`config.mk`:
```
export PLATFORM = asap7
export DESIGN_NAME = uart_tx_packetizer
export DESIGN_NICKNAME = d
export VERILOG_FILES = /design/src/rtl/uart_tx_packetizer_pkg.sv /design/src/rtl/uart_tx_packetizer.sv
export SDC_FILE = /design/constraint.sdc
export NUM_CORES = 1
export LEC_CHECK = 0
export BUFFER_PORTS_ARGS = -buffer_cell BUFx2_ASAP7_75t_R
export CORE_MARGIN = 1.2
export CORE_UTILIZATION = 45
export CORNER = TC
export DETAILED_ROUTE_END_ITERATION = 6
export GPL_ROUTABILITY_DRIVEN = 0
export GPL_TIMING_DRIVEN = 0
export PLACE_DENSITY = 0.76
export SYNTH_ARGS = -nofsm -noshare
export SYNTH_HDL_FRONTEND = slang
export SYNTH_SLANG_ARGS = --single-unit
```
`constraint.sdc`:
```
# times in ps, capacitances in fF
create_clock -name clk -period 270 [get_ports clk]
set_input_delay 54 -clock clk [delete_from_list [all_inputs] [get_ports clk]]
set_output_delay 54 -clock clk [all_outputs]
set_load 0.5 [all_outputs]
```
`src/rtl/uart_tx_packetizer_pkg.sv`:
```
// Shared UART transmit constants and helpers.
//   HEADER_DEFAULT : first byte of every frame unless overridden
//   FRAME_LEN      : bytes per frame (header, four payload bytes, checksum)
//   state_t        : packetizer FSM state encodings
//   payload_chk    : XOR of the four payload bytes
package uart_tx_packetizer_pkg;

  localparam logic [7:0] HEADER_DEFAULT = 8'hA5;
  localparam int         FRAME_LEN      = 6;
  localparam logic [2:0] LAST_IDX       = 3'(FRAME_LEN - 1);

  typedef enum logic [2:0] {
    ST_IDLE     = 3'd0,
    ST_WAIT_RDY = 3'd1,
    ST_STROBE   = 3'd2,
    ST_WAIT_ACK = 3'd3,
    ST_WAIT_END = 3'd4
  } state_t;

  // Header is deliberately excluded from the checksum.
  function automatic logic [7:0] payload_chk(input logic [31:0] p);
    return p[31:24] ^ p[23:16] ^ p[15:8] ^ p[7:0];
  endfunction

endpackage

```
`src/rtl/uart_tx_packetizer.sv`:
```
// Frames a 32-bit payload into six bytes (HEADER, payload MSB..LSB, XOR
// checksum) and hands them one at a time to a UART writer using a
// start/tx_ready handshake. Pacing comes entirely from tx_ready.
//
// Ports:
//   clk      : system clock, rising edge
//   reset    : asynchronous, active-low
//   send     : one-cycle request to transmit a frame
//   payload  : frame data, captured when send is accepted
//   tx_ready : UART writer idle indication
//   start    : one-cycle strobe to the UART writer
//   TX_data  : byte for the UART writer, valid while start is high
//   busy     : high from accepted send until frame completion
//   done     : one-cycle pulse at frame completion
//   dropped  : one-cycle pulse, one cycle after a send that was refused
module uart_tx_packetizer
  import uart_tx_packetizer_pkg::*;
#(
  parameter logic [7:0] HEADER      = HEADER_DEFAULT,
  parameter int         ACK_TIMEOUT = 16
) (
  input  logic        clk,
  input  logic        reset,
  input  logic        send,
  input  logic [31:0] payload,
  input  logic        tx_ready,
  output logic        start,
  output logic [7:0]  TX_data,
  output logic        busy,
  output logic        done,
  output logic        dropped
);

  localparam int TMO_W = $clog2(ACK_TIMEOUT + 1);

  state_t             state;
  logic [2:0]         idx;
  logic [31:0]        payload_q;
  logic [7:0]         chk_q;
  logic [TMO_W-1:0]   tmo_cnt;
  logic [7:0]         cur_byte;
  logic               idx_bad;

  always_comb begin
    cur_byte = 8'h00;
    case (idx)
      3'd0:    cur_byte = HEADER;
      3'd1:    cur_byte = payload_q[31:24];
      3'd2:    cur_byte = payload_q[23:16];
      3'd3:    cur_byte = payload_q[15:8];
      3'd4:    cur_byte = payload_q[7:0];
      3'd5:    cur_byte = chk_q;
      default: cur_byte = 8'h00;
    endcase
  end

  // Index values 6 and 7 can only come from an upset; treat as abort.
  assign idx_bad = (idx > LAST_IDX);

  always_ff @(posedge clk or negedge reset) begin
    if (!reset) begin
      state     <= ST_IDLE;
      idx       <= 3'd0;
      payload_q <= 32'h0;
      chk_q     <= 8'h00;
      tmo_cnt   <= '0;
      start     <= 1'b0;
      TX_data   <= 8'h00;
      busy      <= 1'b0;
      done      <= 1'b0;
      dropped   <= 1'b0;
    end else begin
      start   <= 1'b0;
      done    <= 1'b0;
      dropped <= 1'b0;

      if (send && state != ST_IDLE) begin
        dropped <= 1'b1;
      end

      if (state != ST_IDLE && idx_bad) begin
        state <= ST_IDLE;
        idx   <= 3'd0;
        busy  <= 1'b0;
      end else begin
        case (state)
          ST_IDLE: begin
            // done is still high in the first IDLE cycle; a send landing
            // there is refused so frames start only from a clean IDLE.
            if (send) begin
              if (done) begin
                dropped <= 1'b1;
              end else begin
                payload_q <= payload;
                chk_q     <= payload_chk(payload);
                idx       <= 3'd0;
                busy      <= 1'b1;
                state     <= ST_WAIT_RDY;
              end
            end
          end

          ST_WAIT_RDY: begin
            if (tx_ready) begin
              start   <= 1'b1;
              TX_data <= cur_byte;
              state   <= ST_STROBE;
            end
          end

          ST_STROBE: begin
            tmo_cnt <= '0;
            state   <= ST_WAIT_ACK;
          end

          ST_WAIT_ACK: begin
            if (!tx_ready) begin
              if (idx == LAST_IDX) begin
                state <= ST_WAIT_END;
              end else begin
                idx   <= idx + 3'd1;
                state <= ST_WAIT_RDY;
              end
            end else if (tmo_cnt == TMO_W'(ACK_TIMEOUT - 1)) begin
              // Writer never took the byte: strobe the same index again.
              state <= ST_WAIT_RDY;
            end else begin
              tmo_cnt <= tmo_cnt + 1'b1;
            end
          end

          ST_WAIT_END: begin
            if (tx_ready) begin
              done  <= 1'b1;
              busy  <= 1'b0;
              state <= ST_IDLE;
            end
          end

          default: begin
            state <= ST_IDLE;
            idx   <= 3'd0;
            busy  <= 1'b0;
          end
        endcase
      end
    end
  end

endmodule

```
==> results.ini, run 1 <==
[place]
place_area_sq_um=59.3
io_buffers=46
hpwl_um=755
place_ws_ps=-22.7

[drt]
firstDrtPassIters=4
vias=3699
wl_m3_um=517
m4_length_um=119
viasPerCell=6.49
wire_per_inst_um=1.86
drc=0
dr.first_iter.drc_count=131
wirelength_um=1060
wl_m2_um=374
detail-route-antenna-nets=0

[clock_tree]
cts.clk_slew.worst_paths_ps=32
numCtsBuffers=9
cts_sinks=63
cts_buffer_depth=2
clk_latency_ps=63
cts_tree=done
cts_root_buffer=BUFx2
htreeDepth=3

[logic_synthesis]
netlist_instances=356
synthFlopType=DFFASRHQNx1
ys_seq_elements=63
synth_warnings=1
async_reset_ff_frac=1.00
syn-mean-instance-area_sq_um=0.143
ys_types=30
netlist_area_sq_um=51.0
synth_seq_area_share=0.468

[power]
vdd.ir_drop.worst_mv=7.60
leakage_nw=43.8
power_frac_seq=0.396
p_per_area_nw_per_um2=20600
p_clk_frac=0.139
swShare=0.349
p_int_uw=835
combPwrFrac=0.465
p_switching_uw=447

[global_route]
grt_pass1_wl_um=1660
grt_max_degree=64
grt_util_all_layers=0.0789
overflow=0
grt_pass1_vias=3418

[setup_path]
critPathKind=register to register
r2r-end=idx[0]$_DFFE_PN0P_
r2r-start=state[1]$_DFFE_PN0P_
cp_max_fo=5
ff2ff_setup_slack_ps=-11
setup.worst_path.end_class=register
cp.arrival_ps=325
reg2reg_depth=7
crit_required_ps=314
crit_path_start_kind=register

[outcome]
status=complete, but fails checks
violations=setup timing

[final_layout]
nFillCells=563
finish.utilization=0.573
stdcell_area_sq_um=62.3
area_growth_syn_to_layout_pct=22.1
insertedDiodeCount=0
layout_commonest_cell=BUFx2
mostFrequentLayoutCells=66 x BUFx2, 63 x DFFASRHQNx1, 63 x TIEHIx1
nNetsFinal=526
drive_above_1_share=0.370

[hold_path]
hp-start=payload[1]
hold_end=payload_q[1]$_DFFE_PN0P_
worst_hold_path_type=input port to register
whs_path_depth=2

[flow_run]
cap_violations=0

[floorplanning]
initial_core_util=0.470
pin_count=48
core.rowCount=38
die_x_um=13.0
die_area_sq_um=170
core_area_sq_um=109
fp.dieH_um=13.0

[timing]
timing.hold.ws_ps=6.73
worst_pin_slew_ps=275
finalHoldViolCount=0
period_needed_ps=281
setup_viol=5
fmax_ghz=3.56
skew_ps=5.21
postLayoutSetupSlackWorst_ps=-10.9
finalMaxSlewViolations=0
post-route-period-util=1.04
slew_headroom=0.140
rsz0062_at_grt=yes
final.setup.tns_ps=-13.6

## flip-flops by register name, indices dropped and copies added (netlist names)
| signal | count |
|---|---|
| TX_data | 8 |
| busy | 1 |
| chk_q | 8 |
| done | 1 |
| dropped | 1 |
| idx | 3 |
| payload_q | 32 |
| start | 1 |
| state | 3 |
| tmo_cnt | 5 |
## layer usage
layer	vias to the layer above	global-route usage	part of all wire
M1	1394	-	-
M2	2008	0.176	0.35
M3	249	0.157	0.49
M4	48	0.0202	0.11
M5	0	0.0339	0.044
M6	0	0	0
M7	-	0	0
## cell type report
cell class,instances,area (sq um),area share
plain buffers,16,1.47,0.0237
clock buffers,13,1.28,0.0206
clock inverters,2,0.160,0.00258
inverters,46,2.10,0.0337
multi-input cells,229,23.7,0.380
flip-flops and latches,63,23.9,0.384
well taps,76,2.22,0.0356
tie cells,63,2.76,0.0443
repair buffers,62,4.71,0.0756
## synthesized netlist by cell type, types with 2 or more instances
cell type / count / share of area
OAI21x1: 4 / 0.0092
AOI21x1: 2 / 0.0046
OR3x1: 8 / 0.014
AO221x1: 2 / 0.0057
AO21x1: 47 / 0.081
XNOR2x2: 17 / 0.053
BUFx3: 2 / 0.0034
XOR2x2: 8 / 0.025
AO221x2: 2 / 0.0063
BUFx6f: 3 / 0.0086
DFFASRHQNx1: 63 / 0.47
OA21x2: 27 / 0.054
OR4x1: 5 / 0.010
BUFx2: 12 / 0.017
INVx1: 45 / 0.039
OA211x2: 13 / 0.030
NOR2x1: 20 / 0.034
OR2x2: 3 / 0.0051
AO21x2: 3 / 0.0060
AND3x1: 28 / 0.048
AO32x1: 3 / 0.0069
NAND2x1: 24 / 0.041
AND2x2: 8 / 0.014
## power by group through the flow
stage / sequential [mW] / clock [mW] / combinational [mW]
floorplan: 0.509 / 0 / 0.471
global placement: 0.519 / 0 / 0.554
detailed placement: 0.521 / 0 / 0.562
CTS: 0.509 / 0.180 / 0.581
global route: 0.514 / 0.190 / 0.626
finish: 0.508 / 0.178 / 0.596
## worst max path at each step
| stage | from | end | slack [ps] |
|---|---|---|---|
| finish | state[1]$_DFFE_PN0P_ | idx[0]$_DFFE_PN0P_ | -11 |
| global route | state[1]$_DFFE_PN0P_ | idx[0]$_DFFE_PN0P_ | -15 |
| CTS | state[1]$_DFFE_PN0P_ | idx[0]$_DFFE_PN0P_ | -8 |
| detailed placement | idx[2]$_DFFE_PN0P_ | idx[0]$_DFFE_PN0P_ | -23 |
| global placement | idx[2]$_DFFE_PN0P_ | idx[0]$_DFFE_PN0P_ | -21 |
| floorplan | idx[2]$_DFFE_PN0P_ | idx[0]$_DFFE_PN0P_ | -11 |
## kinds of logic after synthesis
family                 after synthesis  synth area share
buffers and inverters               63            0.0698
flip-flops                          63             0.468
XOR/XNOR                            25            0.0786
AO/OA/AOI/OAI                      104             0.206
AND/OR/NAND/NOR                    100             0.176
other                                1          0.000858
## per-stage QoR
step	cells	power, mW
2_1_floorplan	418	0.980
3_3_place_gp	540	1.07
3_5_place_dp	540	1.08
4_1_cts	560	1.27
5_1_grt	570	1.33
6_report	570	1.28
## critical path, cell delays in order (launching register included)
cell and delay [ps]:
DFFASRHQNx1 68, BUFx3 28, XOR2x2 28, AND3x1 17, AO21x1 21, AO221x2 44, OR4x1 43, OAI21x1 10
## repair_timing
action                                  in CTS  in global routing
cloned                                       0                  1
gates resized for setup                     10                  2
hold endpoints to repair                     0                  2
hold buffers                                 0                  2
endpoints found under the setup margin      38                 18
pin swaps                                    0                  1
setup buffers                                6                  7
Power figures use the tool's default switching activity.
==> run 2, diff against run 1 <==
==> constraint.sdc (replaced) <==
# times in ps, capacitances in fF
create_clock -name clk -period 270 [get_ports clk]
set_input_delay 27 -clock clk [delete_from_list [all_inputs] [get_ports clk]]
set_output_delay 27 -clock clk [all_outputs]
set_load 0.5 [all_outputs]
==> results.ini, run 2 (synthesized netlist as in run 1, its figures left out) <==
[timing]
slew_headroom=0.141
rsz0062_at_grt=yes
skew_ps=5.28
finalHoldViolCount=0
period_needed_ps=280
post-route-period-util=1.04
finalMaxSlewViolations=0
fmax_ghz=3.57
setup_viol=3
worst_pin_slew_ps=275
postLayoutSetupSlackWorst_ps=-10.2
final.setup.tns_ps=-11.3

[clock_tree]
cts_root_buffer=BUFx2
clk_latency_ps=64
cts_buffer_depth=2
cts_tree=done
htreeDepth=3
numCtsBuffers=9
cts.clk_slew.worst_paths_ps=30
cts_sinks=63

[power]
p_per_area_nw_per_um2=19700
combPwrFrac=0.470
vdd.ir_drop.worst_mv=7.22
swShare=0.349
p_int_uw=844
p_switching_uw=453
power_frac_seq=0.392
leakage_nw=47.2
p_clk_frac=0.138
p_total_mw=1.30

[setup_path]
r2r-end=idx[0]$_DFFE_PN0P_
startpoint=state[1]$_DFFE_PN0P_
cp_max_fo=5
crit_path_start_kind=register
critPathKind=register to register
crit_required_ps=314
ff2ff_setup_slack_ps=-10
reg2reg_depth=7
cp.arrival_ps=325
r2r-start=state[1]$_DFFE_PN0P_
setup.worst_path.end_class=register

[outcome]
status=complete, but fails checks
violations=setup timing

[place]
io_buffers=46
hpwl_um=755

[drt]
viasPerCell=6.38
dr.first_iter.drc_count=106
detail-route-antenna-nets=0
wire_per_inst_um=1.82
drc=0
wirelength_um=1130
vias=3947
firstDrtPassIters=4

[global_route]
grt_pass1_vias=3706
overflow=0
grt_max_degree=64
grt_util_all_layers=0.0842
grt_pass1_wl_um=1780

[final_layout]
nNetsFinal=575
top_regs=payload_q (32), TX_data (8), chk_q (8)
area_growth_syn_to_layout_pct=29.1
insertedDiodeCount=0
layout_commonest_cell=BUFx2
drive_above_1_share=0.427
nFillCells=547
largest_reg_flops=32
mostFrequentLayoutCells=115 x BUFx2, 63 x DFFASRHQNx1, 63 x TIEHIx1
finish.utilization=0.606
largest_register=payload_q

[floorplanning]
die_area_sq_um=170
core_area_sq_um=109
fp.dieH_um=13.0
core.rowCount=38
die_x_um=13.0
pin_count=48
initial_core_util=0.470

[hold_path]
whs_path_depth=4
hp-start=payload[3]
hold_end=payload_q[3]$_DFFE_PN0P_
worst_hold_path_type=input port to register

[flow_run]
cap_violations=0

## run 2: changes by cell type in the layout (fill, tap and decap cells not counted), sizes merged
cell | previous run | this run
BUF | 91 | 140
## run 2: worst max-delay path, cell delays in order (launching register included)
cell	delay (ps)
DFFASRHQNx1	68
BUFx3	28
XOR2x2	28
AND3x1	17
AO21x1	21
AO221x2	44
OR4x1	43
OAI21x1	10
## run 2: cell type report
type / instances / area [sq um] / area share
inverter: 46 / 2.10 / 0.0319
clock inverter: 2 / 0.160 / 0.00244
clock buffer: 13 / 1.28 / 0.0195
timing repair buffer: 111 / 8.28 / 0.126
buffer: 16 / 1.47 / 0.0224
tap: 76 / 2.22 / 0.0337
sequential: 63 / 23.9 / 0.363
tie: 63 / 2.76 / 0.0419
multi-input combinational: 229 / 23.7 / 0.360
## run 2: layer usage
metal | part of all wire | wire length [um] | GRT usage | vias up
M7 | 0 | 0 | 0 | -
M6 | 0 | 0 | 0 | 0
M5 | 0.034 | 38 | 0.0308 | 0
M4 | 0.12 | 131 | 0.0213 | 40
M3 | 0.51 | 578 | 0.177 | 276
M2 | 0.33 | 377 | 0.182 | 2139
M1 | - | - | - | 1492
## run 2: what timing repair did
action	in CTS	in global routing
cloned	0	1
hold buffers	51	0
setup buffers	6	7
resized for setup	10	2
pin swaps	0	1
endpoints found under the setup margin	38	19
endpoints found under the hold margin	34	0
## run 2: how the worst max path moves through the flow
stage / slack [ps] / to
after floorplan: -11 / idx[0]$_DFFE_PN0P_
after global placement: -21 / idx[0]$_DFFE_PN0P_
after detailed placement: -23 / idx[0]$_DFFE_PN0P_
after CTS: -8 / idx[0]$_DFFE_PN0P_
after global routing: -15 / idx[0]$_DFFE_PN0P_
final: -10 / idx[0]$_DFFE_PN0P_
## run 2: through the flow
| step | cells | setup WS [ps] | hold slack (ps) | area (sq um) |
|---|---|---|---|---|
| floorplan | 418 | -10.6 | 5.84 | 53.7 |
| CTS | 611 | -8.02 | 6.96 | 65.1 |
| global route | 619 | -14.8 | 3.18 | 65.8 |
| detailed placement | 540 | -22.7 | 54.1 | 59.3 |
| global placement | 540 | -20.5 | 53.9 | 59.3 |
| finish | 619 | -10.2 | 9.92 | 65.8 |
## run 2: power by group through the flow
stage	clock network, mW	registers, mW	logic [mW]
floorplan	0	0.509	0.471
global placement	0	0.519	0.554
detailed placement	0	0.521	0.562
CTS	0.180	0.509	0.593
global route	0.190	0.515	0.639
finish	0.178	0.509	0.609
==> run 3, diff against run 2 <==
Settings changed: HOLD_SLACK_MARGIN from default to 8.0, REMOVE_ABC_BUFFERS from default to 1.
==> results.ini, run 3 (synthesized netlist as in run 1, its figures left out) <==
[outcome]
status=complete, but fails checks
violations=setup timing

[place]
place_area_sq_um=57.9
hpwl_um=654
io_buffers=47

[global_route]
overflow=0
top_usage_layer=M2
use_m2=0.168
grt_pass1_wl_um=1640
grt_max_degree=64
grt_util_all_layers=0.0760
use_m4=0.0183
grt_pass1_vias=3511
use_m3=0.156

[drt]
firstDrtPassIters=4
dr.first_iter.drc_count=142
viasPerCell=6.32
wire_per_inst_um=1.71
detail-route-antenna-nets=0
drc=0
wirelength_um=1040
vias=3847

[power]
p_per_area_nw_per_um2=19600
leakage_nw=45.1
vdd.ir_drop.worst_mv=6.02

[setup_path]
crit_required_ps=312
setup.worst_path.end_class=register
cpMaxStageDelayCell=DFFASRHQNx1
cpPeakStageDelay_ps=86
cp_max_fo=6
crit_chain=XOR2x2, AND3x1, AO21x1, AO221x2, OR4x1, OAI21x1
critPathKind=register to register
crit_path_start_kind=register
cp.arrival_ps=321

[timing]
rsz0062_at_grt=yes
worst_pin_slew_ps=293
setup_viol=1
fmax_ghz=3.58
period_needed_ps=279
postLayoutSetupSlackWorst_ps=-9.15
skew_ps=5.27
slew_headroom=0.0844
finalMaxSlewViolations=0
timing.hold.ws_ps=5.25
post-route-period-util=1.03
finalHoldViolCount=0

[clock_tree]
cts_root_buffer=BUFx2
cts_tree=done
htreeDepth=3
cts_buffer_depth=2
numCtsBuffers=9
cts.clk_slew.worst_paths_ps=31
clk_latency_ps=61
cts_sinks=63

[floorplanning]
pin_count=48
initial_core_util=0.470
fp.dieH_um=13.0
die_x_um=13.0
die_area_sq_um=170
core_area_sq_um=109
core.rowCount=38

[flow_run]
cap_violations=0

[final_layout]
drive_above_1_share=0.418
nNetsFinal=564
stdcell_area_sq_um=65.1
mostFrequentLayoutCells=113 x BUFx2, 63 x DFFASRHQNx1, 63 x TIEHIx1
largest_register=payload_q
insertedDiodeCount=0
top_regs=payload_q (32), TX_data (8), chk_q (8)
area_growth_syn_to_layout_pct=27.6
largest_reg_flops=32
layout_commonest_cell=BUFx2

[hold_path]
worst_hold_path_type=input port to async pin

[run 3: cell types whose count changed in the layout (fill, tap and decap cells not counted), sizes merged]
cell	before	now
BUF	140	130
INV	48	46
NAND2	25	27
[run 3: what timing repair did]
| action | CTS | global route |
|---|---|---|
| setup buffers | 7 | 8 |
| pin swaps | 2 | 2 |
| cloned | 2 | 0 |
| setup endpoints to repair | 60 | 15 |
| hold buffers | 50 | 2 |
| hold endpoints to repair | 34 | 2 |
| resized for setup | 9 | 3 |
[run 3: layout make-up]
type | count | area [sq um]
sequential | 63 | 23.9
fill | 541 | 43.5
tap | 76 | 2.22
clock buffer | 16 | 1.37
multi-input combinational | 231 | 24.2
inverter | 46 | 2.11
timing repair buffer | 114 | 8.56
tie | 63 | 2.76
[run 3: per-layer routing]
| metal | wire length [um] | up-vias |
|---|---|---|
| M7 | 0 | - |
| M6 | 0 | 0 |
| M5 | 38 | 0 |
| M4 | 118 | 35 |
| M3 | 516 | 253 |
| M2 | 368 | 2086 |
| M1 | - | 1473 |
[run 3: worst paths after layout]
| path | from | to | slack (ps) | depth (start not counted) |
|---|---|---|---|---|
| min in group clk | payload[2] | payload_q[2]$_DFFE_PN0P_ | 13 | 4 |
| worst max register to register | state[0]$_DFFE_PN0P_ | idx[0]$_DFFE_PN0P_ | -9 | 6 |
| worst min-delay path | reset | payload_q[19]$_DFFE_PN0P_ | 5 | 1 |
| worst min register to register | payload_q[9]$_DFFE_PN0P_ | payload_q[9]$_DFFE_PN0P_ | 69 | 2 |
| worst max-delay path | state[0]$_DFFE_PN0P_ | idx[0]$_DFFE_PN0P_ | -9 | 6 |
| max in group asynchronous | reset | TX_data[5]$_DFFE_PN0P_ | 193 | 1 |
[run 3: stage by stage]
step / setup slack, ps / cells / setup TNS, ps / power (mW) / utilization
floorplan: -79.9 / 401 / -2201 / 0.961 / -
global placement: -124 / 524 / -4330 / 1.05 / 0.533
detailed placement: -125 / 524 / -4443 / 1.06 / 0.533
CTS: -10.6 / 599 / -11.0 / 1.25 / 0.589
global route: -13.2 / 609 / -51.1 / 1.32 / 0.599
finish: -9.15 / 609 / -9.15 / 1.27 / 0.599
[run 3: power by group]
| part | internal, mW | switching [mW] | total [mW] |
|---|---|---|---|
| logic | 0.321 | 0.273 | 0.594 |
| registers | 0.435 | 0.0751 | 0.510 |
| clock network | 0.0757 | 0.0921 | 0.168 |
| total | 0.832 | 0.440 | 1.27 |
[run 3: worst max-delay path, delay by kind of cell, from the launching register on]
family          cells  cell delay (ps)
xor+xnor            1               36
compound gates      3               75
simple gates        2               60
flops               1               86
